**src/rtl/ac97_frame_rx_if.sv**
```systemverilog
// Bundles the frame input, register-response outputs and the PCM capture stream of ac97_frame_rx.
// slave is the decoder side; master is the ACLink/consumer side.
interface ac97_frame_rx_if #(
  parameter int FIFO_DEPTH = 16
);
  localparam int LW = $clog2(FIFO_DEPTH) + 1;

  logic           ac97_strobe;
  logic [255:0]   ac97_in_frame;
  logic           codec_ready;
  logic           status_valid;
  logic [6:0]     status_addr;
  logic [15:0]    status_data;
  logic [15:0]    pwr_status;
  logic [31:0]    vendor_id;
  logic           pcm_valid;
  logic           pcm_ready;
  logic [31:0]    pcm_data;
  logic [LW-1:0]  pcm_level;
  logic           overflow;
  logic [7:0]     drop_count;

  modport slave (
    input  ac97_strobe, ac97_in_frame, pcm_ready,
    output codec_ready, status_valid, status_addr, status_data, pwr_status,
           vendor_id, pcm_valid, pcm_data, pcm_level, overflow, drop_count
  );

  modport master (
    output ac97_strobe, ac97_in_frame, pcm_ready,
    input  codec_ready, status_valid, status_addr, status_data, pwr_status,
           vendor_id, pcm_valid, pcm_data, pcm_level, overflow, drop_count
  );
endinterface

```
**src/rtl/ac97_frame_rx.sv**
```systemverilog
// AC-link input frame decoder: codec-ready, register responses with 0x26/0x7C/0x7E cache, PCM capture FIFO.
// Optional: define AC97_RX_DROP_COUNT_EN to implement the saturating drop_count counter.
module ac97_frame_rx #(
  parameter int FIFO_DEPTH = 16
) (
  input  logic           ac97_bitclk,
  input  logic           ac97_rst_b,
  ac97_frame_rx_if.slave bus
);
  localparam int AW = $clog2(FIFO_DEPTH);
  localparam int LW = AW + 1;

  typedef struct packed {
    logic [4:0]  tag;
    logic [6:0]  idx;
    logic [15:0] rdata;
    logic [15:0] left;
    logic [15:0] right;
  } s0_t;

  // Slots arrive MSB first: slot bit 19 sits at the lowest frame index of the slot.
  function automatic logic [15:0] field16(input logic [255:0] f, input int base);
    logic [15:0] r;
    r = '0;
    for (int i = 0; i < 16; i++) r[15-i] = f[base+i];
    return r;
  endfunction

  s0_t  s0_d, s0_q;
  logic s0_vld;

  always_comb begin
    s0_d       = '0;
    s0_d.tag   = bus.ac97_in_frame[4:0];
    for (int i = 0; i < 7; i++) s0_d.idx[6-i] = bus.ac97_in_frame[17+i];
    s0_d.rdata = field16(bus.ac97_in_frame, 36);
    s0_d.left  = field16(bus.ac97_in_frame, 56);
    s0_d.right = field16(bus.ac97_in_frame, 76);
  end

  logic unused_frame_bits;
  assign unused_frame_bits = ^{bus.ac97_in_frame[255:92], bus.ac97_in_frame[75:72],
                               bus.ac97_in_frame[55:52], bus.ac97_in_frame[35:24],
                               bus.ac97_in_frame[16:5]};

  always_ff @(posedge ac97_bitclk) begin
    if (!ac97_rst_b) begin
      s0_q   <= '0;
      s0_vld <= 1'b0;
    end else begin
      s0_vld <= bus.ac97_strobe;
      if (bus.ac97_strobe) s0_q <= s0_d;
    end
  end

  logic        rsp_hit, push;
  logic [31:0] push_data;
  assign rsp_hit   = s0_vld & s0_q.tag[0] & s0_q.tag[1] & s0_q.tag[2];
  assign push      = s0_vld & s0_q.tag[0] & (s0_q.tag[3] | s0_q.tag[4]);
  assign push_data = {s0_q.tag[3] ? s0_q.left : 16'h0, s0_q.tag[4] ? s0_q.right : 16'h0};

  logic        codec_ready_q, status_valid_q;
  logic [6:0]  status_addr_q;
  logic [15:0] status_data_q, pwr_status_q;
  logic [31:0] vendor_id_q;

  always_ff @(posedge ac97_bitclk) begin
    if (!ac97_rst_b) begin
      codec_ready_q  <= 1'b0;
      status_valid_q <= 1'b0;
      status_addr_q  <= '0;
      status_data_q  <= '0;
      pwr_status_q   <= '0;
      vendor_id_q    <= '0;
    end else begin
      status_valid_q <= rsp_hit;
      if (s0_vld) codec_ready_q <= s0_q.tag[0];
      if (rsp_hit) begin
        status_addr_q <= s0_q.idx;
        status_data_q <= s0_q.rdata;
        case (s0_q.idx)
          7'h26:   pwr_status_q       <= s0_q.rdata;
          7'h7C:   vendor_id_q[31:16] <= s0_q.rdata;
          7'h7E:   vendor_id_q[15:0]  <= s0_q.rdata;
          default: ;
        endcase
      end
    end
  end

  // Capture FIFO: a pop frees the slot a same-cycle push needs when full.
  logic [31:0]   mem [FIFO_DEPTH];
  logic [AW-1:0] wr_ptr, rd_ptr;
  logic [LW-1:0] level;
  logic          empty, full, pop, accept, drop, overflow_q;

  assign empty  = (level == '0);
  assign full   = (level == LW'(FIFO_DEPTH));
  assign pop    = !empty & bus.pcm_ready;
  assign accept = push & (!full | pop);
  assign drop   = push & full & !pop;

  always_ff @(posedge ac97_bitclk) begin
    if (!ac97_rst_b) begin
      wr_ptr     <= '0;
      rd_ptr     <= '0;
      level      <= '0;
      overflow_q <= 1'b0;
    end else begin
      if (accept) wr_ptr <= wr_ptr + 1'b1;
      if (pop)    rd_ptr <= rd_ptr + 1'b1;
      if (accept && !pop)      level <= level + 1'b1;
      else if (pop && !accept) level <= level - 1'b1;
      if (drop) overflow_q <= 1'b1;
    end
  end

  always_ff @(posedge ac97_bitclk) begin
    if (ac97_rst_b && accept) mem[wr_ptr] <= push_data;
  end

`ifdef AC97_RX_DROP_COUNT_EN
  logic [7:0] drop_cnt;
  always_ff @(posedge ac97_bitclk) begin
    if (!ac97_rst_b)                   drop_cnt <= '0;
    else if (drop && drop_cnt != 8'hFF) drop_cnt <= drop_cnt + 1'b1;
  end
  assign bus.drop_count = drop_cnt;
`else
  assign bus.drop_count = '0;
`endif

  assign bus.codec_ready  = codec_ready_q;
  assign bus.status_valid = status_valid_q;
  assign bus.status_addr  = status_addr_q;
  assign bus.status_data  = status_data_q;
  assign bus.pwr_status   = pwr_status_q;
  assign bus.vendor_id    = vendor_id_q;
  assign bus.pcm_valid    = !empty;
  assign bus.pcm_data     = empty ? 32'h0 : mem[rd_ptr];
  assign bus.pcm_level    = level;
  assign bus.overflow     = overflow_q;
endmodule

```
**src/flat_wrapper.sv**
```systemverilog
// flat-port wrapper written by rule: the top's interface ports become plain ports
module ac97_frame_rx_flat 
#(
  parameter int FIFO_DEPTH = 16
)
  (ac97_bitclk, ac97_rst_b, bus_ac97_strobe, bus_ac97_in_frame, bus_pcm_ready, bus_codec_ready, bus_status_valid, bus_status_addr, bus_status_data, bus_pwr_status, bus_vendor_id, bus_pcm_valid, bus_pcm_data, bus_pcm_level, bus_overflow, bus_drop_count);
  ac97_frame_rx_if #(.FIFO_DEPTH(FIFO_DEPTH)) bus_i ();
  input  logic ac97_bitclk;
  input  logic ac97_rst_b;
  input wire logic [$bits(bus_i.ac97_strobe)-1:0] bus_ac97_strobe;
  input wire logic [$bits(bus_i.ac97_in_frame)-1:0] bus_ac97_in_frame;
  input wire logic [$bits(bus_i.pcm_ready)-1:0] bus_pcm_ready;
  output wire logic [$bits(bus_i.codec_ready)-1:0] bus_codec_ready;
  output wire logic [$bits(bus_i.status_valid)-1:0] bus_status_valid;
  output wire logic [$bits(bus_i.status_addr)-1:0] bus_status_addr;
  output wire logic [$bits(bus_i.status_data)-1:0] bus_status_data;
  output wire logic [$bits(bus_i.pwr_status)-1:0] bus_pwr_status;
  output wire logic [$bits(bus_i.vendor_id)-1:0] bus_vendor_id;
  output wire logic [$bits(bus_i.pcm_valid)-1:0] bus_pcm_valid;
  output wire logic [$bits(bus_i.pcm_data)-1:0] bus_pcm_data;
  output wire logic [$bits(bus_i.pcm_level)-1:0] bus_pcm_level;
  output wire logic [$bits(bus_i.overflow)-1:0] bus_overflow;
  output wire logic [$bits(bus_i.drop_count)-1:0] bus_drop_count;
  assign bus_i.ac97_strobe = bus_ac97_strobe;
  assign bus_i.ac97_in_frame = bus_ac97_in_frame;
  assign bus_i.pcm_ready = bus_pcm_ready;
  assign bus_codec_ready = bus_i.codec_ready;
  assign bus_status_valid = bus_i.status_valid;
  assign bus_status_addr = bus_i.status_addr;
  assign bus_status_data = bus_i.status_data;
  assign bus_pwr_status = bus_i.pwr_status;
  assign bus_vendor_id = bus_i.vendor_id;
  assign bus_pcm_valid = bus_i.pcm_valid;
  assign bus_pcm_data = bus_i.pcm_data;
  assign bus_pcm_level = bus_i.pcm_level;
  assign bus_overflow = bus_i.overflow;
  assign bus_drop_count = bus_i.drop_count;
  ac97_frame_rx #(.FIFO_DEPTH(FIFO_DEPTH)) u_core (.ac97_bitclk(ac97_bitclk), .ac97_rst_b(ac97_rst_b), .bus(bus_i));
endmodule
```
**config.mk**
```make
export PLATFORM = asap7
export DESIGN_NAME = ac97_frame_rx_flat
export DESIGN_NICKNAME = d
export VERILOG_FILES = /design/src/rtl/ac97_frame_rx_if.sv /design/src/rtl/ac97_frame_rx.sv /design/src/flat_wrapper.sv
export SDC_FILE = /design/constraint.sdc
export NUM_CORES = 1
export LEC_CHECK = 0
export ABC_CLOCK_PERIOD_IN_PS = 750
export BUFFER_PORTS_ARGS = -buffer_cell BUFx2_ASAP7_75t_R
export CAP_MARGIN = 20
export CORE_MARGIN = 1
export CORE_UTILIZATION = 56
export CORNER = WC
export CTS_BUF_LIST = BUFx8_ASAP7_75t_R
export DETAILED_ROUTE_END_ITERATION = 16
export PLACE_DENSITY_LB_ADDON = 0.25
export SLEW_MARGIN = 20
export SYNTH_ARGS = -nofsm -noshare
export SYNTH_HDL_FRONTEND = slang
export SYNTH_SLANG_ARGS = --single-unit
```
**constraint.sdc**
```tcl
# times in ps, capacitances in fF
create_clock -name ac97_bitclk -period 750 [get_ports ac97_bitclk]
set_clock_uncertainty 20 [all_clocks]
set_input_delay 112.5 -clock ac97_bitclk [delete_from_list [all_inputs] [get_ports ac97_bitclk]]
set_output_delay 112.5 -clock ac97_bitclk [all_outputs]
set_load 1 [all_outputs]
```
---- Word-level counts from Yosys, hierarchy flattened ----
Memory sizes are Yosys's and may differ from the RTL's. A register that Yosys moved wholly into a read port is not among the register bits.
Index checks and enable logic that the tools add are counted.
Widths: inputs -> output; s select.
word-level totals
  output and inout port bits .............. 120
  word-level logic and storage cells ...... 57
  input port bits ......................... 260
  register bits after elaboration ......... 148
  bits in writable memories ............... 512
  memories kept ........................... 1
operators by class
  reductions and logical operators ........ 12
  mux-type cells .......................... 9
  add/subtract/negate cells ............... 4
  eq/ne operators ......................... 4
  bitwise operators ....................... 10
memories
  name        words  width  read ports  clocked after Yosys merged registers in  wr ports  RTL line             RTL
  u_core.mem  16     32     1           1                                        1         ac97_frame_rx.sv:92  logic [31:0] mem [FIFO_DEPTH];
operators with widths
  kind                 number
  $mux 16              2
  $mux 32              1
  $eq 7x7->1 const B   2
  $mux 5               2
  $add 4x1->4 const B  2
  $and 1x1->1          8
  $mux 4               2
  $eq 7x6->1 const B   1
  $reduce_and 2->1     3
  $add 5x1->5 const B  1
  $eq 5x5->1 const B   1
  $logic_not 5->1      1
  $sub 5x1->5 const B  1
  $logic_not 1->1      4
  $logic_and 1x1->1    3
  $mux 1               2
  $or 1x1->1           2
  $reduce_bool 2->1    1

---- Logic depth before layout (Yosys ltp) ----
Gate-level depths: netlist of run 1.
  depth after elaboration ................. 9
  depth in mapped cells ................... 12
  depth with buffers taken out ............ 10

---- Worst setup path before layout of run 1 ----
Ideal clock, no wire load.
  path kind ............................... input to register
  start point ............................. input port bus_pcm_ready
  end point ............................... register u_core.level[3], in the netlist u_core.bus.pcm_level[3]
  path buffers ............................ 2
  stages .................................. 12
  arrival time ............................ 598.2 ps
  slack ................................... 122.6 ps
  setup time .............................. 9.2 ps
  cells stage by stage .................... NOR2x1 > BUFx2 > AO21x1 > OR2x2 > BUFx2 > INVx1 > FAx1 > FAx1 > INVx1 > OR4x1 > OA211x2 > AO21x1
on the way
  cells in the longest elaborated chain, start to end .. 6
  elaborated cells between the ends (all ways) .. 9
RTL lines
  item                         RTL line              RTL
  start: declaration           flat_wrapper.sv:12    input wire logic [$bits(bus_i.pcm_ready)-1:0] bus_pcm_ready;
  $and 1x1->1 *                ac97_frame_rx.sv:99   assign pop = !empty & bus.pcm_ready;
  $or 1x1->1                   ac97_frame_rx.sv:100  assign accept = push & (!full | pop);
  $and 1x1->1                  ac97_frame_rx.sv:100
  $logic_not 1->1              ac97_frame_rx.sv:113  else if (pop && !accept) level <= level - 1'b1;
  $logic_and 1x1->1            ac97_frame_rx.sv:113
  $reduce_bool 2->1 (no line)  -
  end signal: assignment       ac97_frame_rx.sv:112  if (accept && !pop) level <= level + 1'b1;
  end signal: assignment       ac97_frame_rx.sv:113
  end: declaration             ac97_frame_rx.sv:94   logic [LW-1:0] level;
Every way passes the cells marked *; elsewhere a longest branch is shown, timed or not.
A chain may end at the register's enable or synchronous reset.

==> results of run 1 <==
-- layout make-up --
type | instances | area share (%)
Clock buffer | 103 | 3.75
Clock inverter | 41 | 0.491
Inverter | 372 | 3.41
Multi-Input combinational cell | 2103 | 44.7
Sequential cell | 664 | 40.3
Tap cell | 266 | 1.61
Tie cell | 8 | 0.0728
Timing Repair Buffer | 318 | 5.69
-- Yosys cell counts, drive strengths merged --
library cell / count / area [um^2]
AND2: 15 / 1.31
AND3: 360 / 31.5
AND4: 1 / 0.102
AND5: 2 / 0.233
AO21: 23 / 2.01
AO211: 4 / 0.933
AO33: 32 / 4.67
AOI21: 353 / 41.2
AOI211: 7 / 1.22
BUF: 494 / 37.7
DFFHQN: 664 / 194
FA: 2 / 0.408
INV: 372 / 16.3
NAND2: 371 / 32.5
NAND3: 1 / 0.160
NOR2: 12 / 1.05
OA21: 1 / 0.102
OA211: 394 / 46.0
OAI21: 166 / 19.4
OR2: 37 / 3.24
OR3: 312 / 27.3
OR4: 4 / 0.408
OR5: 3 / 0.350
TIELO: 1 / 0.0437
XNOR2: 1 / 0.160
XOR2: 2 / 0.321
-- power groups by stage --
stage | Clock [W] | Combinational, W | Sequential [W]
finish | 0.000668 | 0.000585 | 0.000891
global route | 0.000697 | 0.000608 | 0.000892
CTS | 0.000667 | 0.000573 | 0.000893
detailed placement | 0 | 0.000568 | 0.000919
global placement | 0 | 0.000565 | 0.000918
floorplan | 0 | 0.000453 | 0.000914
-- logic make-up after synthesis --
family | after synthesis
other | 1
and+or+nand+nor | 1118
DFF | 664
xor gates and xnor gates | 3
buffers and inverters | 866
AOI/OAI and AO/OA | 980
adders and majority gates | 2
-- registers in the layout, indices dropped and copies added, names as in the netlist, named ones only --
signal	count
u_core.s0_vld	1
u_core.s0_q	60
u_core.bus.pcm_level	5
u_core.wr_ptr	4
u_core.bus.pwr_status	16
u_core.bus.codec_ready	1
u_core.mem	512
u_core.bus.overflow	1
u_core.bus.status_valid	1
u_core.bus.vendor_id	32
u_core.bus.status_addr	7
u_core.bus.status_data	16
u_core.rd_ptr	4
-- final timing paths --
path | start | end | slack (ps)
max | flip-flop | bus_pcm_data[5] | -12
min | bus_ac97_in_frame[42] | u_core.s0_q[41]$_SDFFE_PN0P_ | 10
max reg2reg | u_core.s0_q[59]$_SDFFE_PN0P_ | u_core.mem[3][22]$_DFFE_PP_ | 98
min reg2reg | u_core.mem[14][14]$_DFFE_PP_ | u_core.mem[14][14]$_DFFE_PP_ | 57
-- worst max-delay path, stage by stage (launching register included) --
cell and delay [ps]:
DFFHQNx3 121, BUFx12f 42, BUFx10 54, OA211x2 85, OR3x1 49, AO33x2 64
BUFx2 35
-- what timing repair did --
item	4_1_cts	5_1_grt
pin swaps	0	7
cloned	0	1
setup endpoints to repair	32	32
hold buffers	1	14
setup buffers	1	10
endpoints found under the hold margin	1	14
resized for setup	14	20
-- layer usage --
metal	vias up	track usage, %	part of all wire (%)
M5	2	2.07	1.9
M1	12100	-	-
M2	18000	33.1	35
M3	2656	27.4	48
M4	235	4.52	15
M7	-	0	0
M6	0	0	0.027
-- metrics by stage --
step	power, W	hold slack [ps]
2_1_floorplan	0.00137	54.1
3_3_place_gp	0.00148	55.6
3_5_place_dp	0.00149	56.4
4_1_cts	0.00213	1.22
5_1_grt	0.00220	0.158
6_report	0.00214	9.99
==> impl_metrics.toml, run 1 <==
[floorplan]
floorplan.initialDensity_pct = 56.3
die_h_um = 30.7
io-pin-count = 380
num_rows = 106
coreArea_um2 = 821
die_w_um = 30.7
dieArea_um2 = 944

[synth]
yosys.area_share.xor_xnor_pct = 0.104
yosys.area_share.simple_pct = 21.2
synth-adder-area-share_pct = 0.0884
syn_area_per_cell_um2 = 0.127
yosysSeqAreaShare_pct = 41.9
syn_inst = 3634
synth-compound-area-share_pct = 25.0
yosysWarnings = 1
syn-cell-area_um2 = 462
synth_comb_area_leader = "compound AO/OA/AOI/OAI gates"
ys_seq_elements = 664
yosysUniqueCellTypes = 28

[timing]
min_period_ps = 762
setup_ws_ps = -11.5
grt_setup_unrepaired = "true"
min_period_over_period_pct = 102
fmax_mhz = 1310
tightest_slew_ps = 266
final_hold_viol_count = 0
tns_ps = -32.2
slew_headroom_pct = 17.0
finalMaxSlewViolations = 0
setup_viol = 7

[outcome]
violations = "negative setup slack"
outcome = "finished with violations"

[route]
dr_wl_m4_um = 1690
drtIter0Drc = 1051
vias = 33000
dr.pass1.iters = 6
drt_wl_total_um = 11000
via_per_inst = 8.51
drc_errors = 0
ant_nets = 0
routed-wl-m3_um = 5210
wl_per_cell_um = 2.83
m2_length_um = 3850

[power]
leakagePower_nw = 6000
pwr-share-comb_pct = 27.3
seqPwrFrac_pct = 41.6
clockPowerShare_pct = 31.2
switchingPower_w = 0.000583
switching_share_pct = 27.2
p_int_w = 0.00155
vdd_ir_drop_max_uv = 2120
power_density_nw_per_um2 = 4460

[critical_path]
worstPathMaxFanout = 77
endpoint_kind = "primary output"
arrival_ps = 629
start_kind = "flip-flop"
ff2ff_path_depth = 6
crit_type = "flip-flop to primary output"
worstPathRequired_ps = 618

[clock_tree]
htree_levels = 3
clock_path_buffers = 3
clock_sinks = 664
clk_latency_ps = 132
cts.clk_slew.worst_paths_ps = 23
cts_buffers = 81
root_buffer = "BUFx8"
cts_tree = "done"

[global_routing]
grt_pass1_vias = 29200
grt_pass1_wl_um = 16300
grt_max_degree = 122
grt_overflow = 0
grtUsageTotal_pct = 13.7

[cells_and_area]
drive_gt1_share_pct = 25.7
final_cell_area_um2 = 481
syn_to_final_growth_pct = 4.02
layout_commonest_cell = "DFFHQNx1"
multiInputGateArea_um2 = 215
fillers = 4067
layout_common_cells = "DFFHQNx1 (661), INVx1 (397), OA211x2 (394)"
seqCellArea_um2 = 194
instances_no_fill = 3875
n_antenna_cell = 0
nNetsFinal = 3810
final_util_pct = 58.6

[placement]
dpl_cell_area_um2 = 455
port_buffers = 175
place_congestion = 0.580
hpwl_um = 6820
placed_cells = 3698
preCtsSetupSlack_ps = 110

[job]
maxCapViolCount = 0

[worst_hold_path]
worstHoldPathType = "primary input to flip-flop"
hold_path_depth = 2
(Power assumes the default switching activity.)
==> inputs of run 2 (changes only) <==
- ABC_CLOCK_PERIOD_IN_PS: 750 -> 645
- CORE_UTILIZATION: 56 -> 55
- clock period: 750 -> 645 ps (I/O delays scaled with it)
==> run 2 against run 1 <==
Against the previous run:
- the flow still finishes with violations (negative setup slack)
- sequential power is 16% higher
- register-to-register slack worse by 68 ps
- core utilization is 0.69 points higher
- routed wire length is 9.0% higher
==> impl_metrics.toml, run 2 (synthesis gave the netlist of run 1 again) <==
[outcome]
outcome = "finished with violations"
violations = "negative setup slack"

[clock_tree]
cts.clk_slew.worst_paths_ps = 22
cts_buffers = 82
clock_sinks = 664
clk_latency_ps = 134
root_buffer = "BUFx8"
htree_levels = 3
clock_path_buffers = 3
cts_tree = "done"

[floorplan]
num_rows = 107
die_w_um = 31.0
io-pin-count = 380
dieArea_um2 = 960
floorplan.initialDensity_pct = 55.3
die_h_um = 31.0
coreArea_um2 = 836

[timing]
tns_ps = -1732
tightest_slew_ps = 267
fmax_mhz = 1410
setup_viol = 32
grt_setup_unrepaired = "true"
finalMaxSlewViolations = 0
slew_headroom_pct = 16.5
setup_ws_ps = -62.5
final_hold_viol_count = 0
min_period_over_period_pct = 110
min_period_ps = 707
holdWs_ps = 14.1

[cells_and_area]
layout_commonest_cell = "DFFHQNx1"
drive_gt1_share_pct = 27.6
nNetsFinal = 3908
top_register = "u_core.mem"
syn_to_final_growth_pct = 7.24
layout_common_cells = "DFFHQNx1 (661), INVx1 (397), OA211x2 (394)"
n_antenna_cell = 0
largest_reg_flops = 512

[route]
drtIter0Drc = 895
via_per_inst = 8.66
routed-wl-m3_um = 5740
dr.pass1.iters = 4
drt_wl_total_um = 12000
vias = 34400
drc_errors = 0
ant_nets = 0
wl_per_cell_um = 3.01
dr_wl_m4_um = 1910
m2_length_um = 4070

[placement]
preCtsSetupSlack_ps = 40.5
hpwl_um = 7130
port_buffers = 175
place_congestion = 0.588

[worst_hold_path]
worstHoldPathType = "primary input to flip-flop"

[global_routing]
grt_max_degree = 122
grt_pass1_wl_um = 17100
grt_pass1_vias = 29900
grt_overflow = 0
grtUsageTotal_pct = 14.1

[critical_path]
endpoint_kind = "primary output"
start_kind = "flip-flop"
arrival_ps = 591
worstPathRequired_ps = 528
crit_type = "flip-flop to primary output"
worstPathMaxFanout = 19

[power]
p_total_w = 0.00259
leakagePower_nw = 6410
vdd_ir_drop_max_uv = 2100
power_density_nw_per_um2 = 5220

[job]
maxCapViolCount = 0
run 2: cell count changes in the layout (fill, tap and decap cells not counted), sizes merged:
| cell | before | now |
|---|---|---|
| BUF | 421 | 517 |
| INV | 412 | 413 |
run 2: final timing paths:
check | cells past startpoint | slack (ps) | to | startpoint
setup / recovery | 7 | -62 | bus_pcm_data[26] | flip-flop
hold / removal | 3 | 14 | u_core.s0_vld$_SDFF_PN0_ | bus_ac97_strobe
setup reg to reg | 8 | 30 | u_core.mem[6][13]$_DFFE_PP_ | u_core.bus.pcm_level[0]$_SDFFE_PN0P_
hold reg to reg | 1 | 56 | u_core.mem[14][2]$_DFFE_PP_ | u_core.mem[14][2]$_DFFE_PP_
run 2: cell type report:
class                           instances  area, um^2
Clock inverter                         42        2.57
Multi-Input combinational cell       2103         215
Tie cell                                8       0.350
Sequential cell                       664         194
Inverter                              372        16.4
Tap cell                              268        7.81
Timing Repair Buffer                  415        42.3
Clock buffer                          102        17.8
Fill cell                            4081         341
run 2: critical path: stages, from the launching register on:
cell,delay (ps)
DFFHQNx3,117
BUFx12f,43
BUFx12f,36
BUFx12f,42
OA211x2,48
OR3x1,50
AO33x2,71
BUFx3,34
run 2: layer usage:
metal,vias up,share of wire (%),GRT usage [%]
M1,12300,-,-
M2,18900,34,33.1
M3,2951,48,28.8
M4,287,16,4.72
M5,2,2.0,2.30
M6,0,0.0084,0
M7,-,0,0
run 2: metrics by stage:
stage / cells / area (um^2) / util (%)
after detailed placement: 3715 / 457 / 54.6
after CTS: 3926 / 486 / 58.1
after global routing: 3974 / 495 / 59.3
after floorplan: 3641 / 462 / -
after global placement: 3715 / 457 / 54.6
final: 3974 / 495 / 59.3
run 2: where the power goes:
| part | switching (W) | internal (W) |
|---|---|---|
| sequential | 0.0000248 | 0.00101 |
| combinational | 0.000338 | 0.000431 |
| clock | 0.000351 | 0.000430 |
run 2: repair_timing:
| item | 4_1_cts | 5_1_grt |
|---|---|---|
| pin swaps | 28 | 17 |
| gates resized for setup | 97 | 88 |
| hold endpoints to repair | 61 | 0 |
| setup buffers | 4 | 15 |
| gates cloned | 2 | 28 |
| hold buffers | 61 | 0 |
| endpoints found under the setup margin | 32 | 33 |
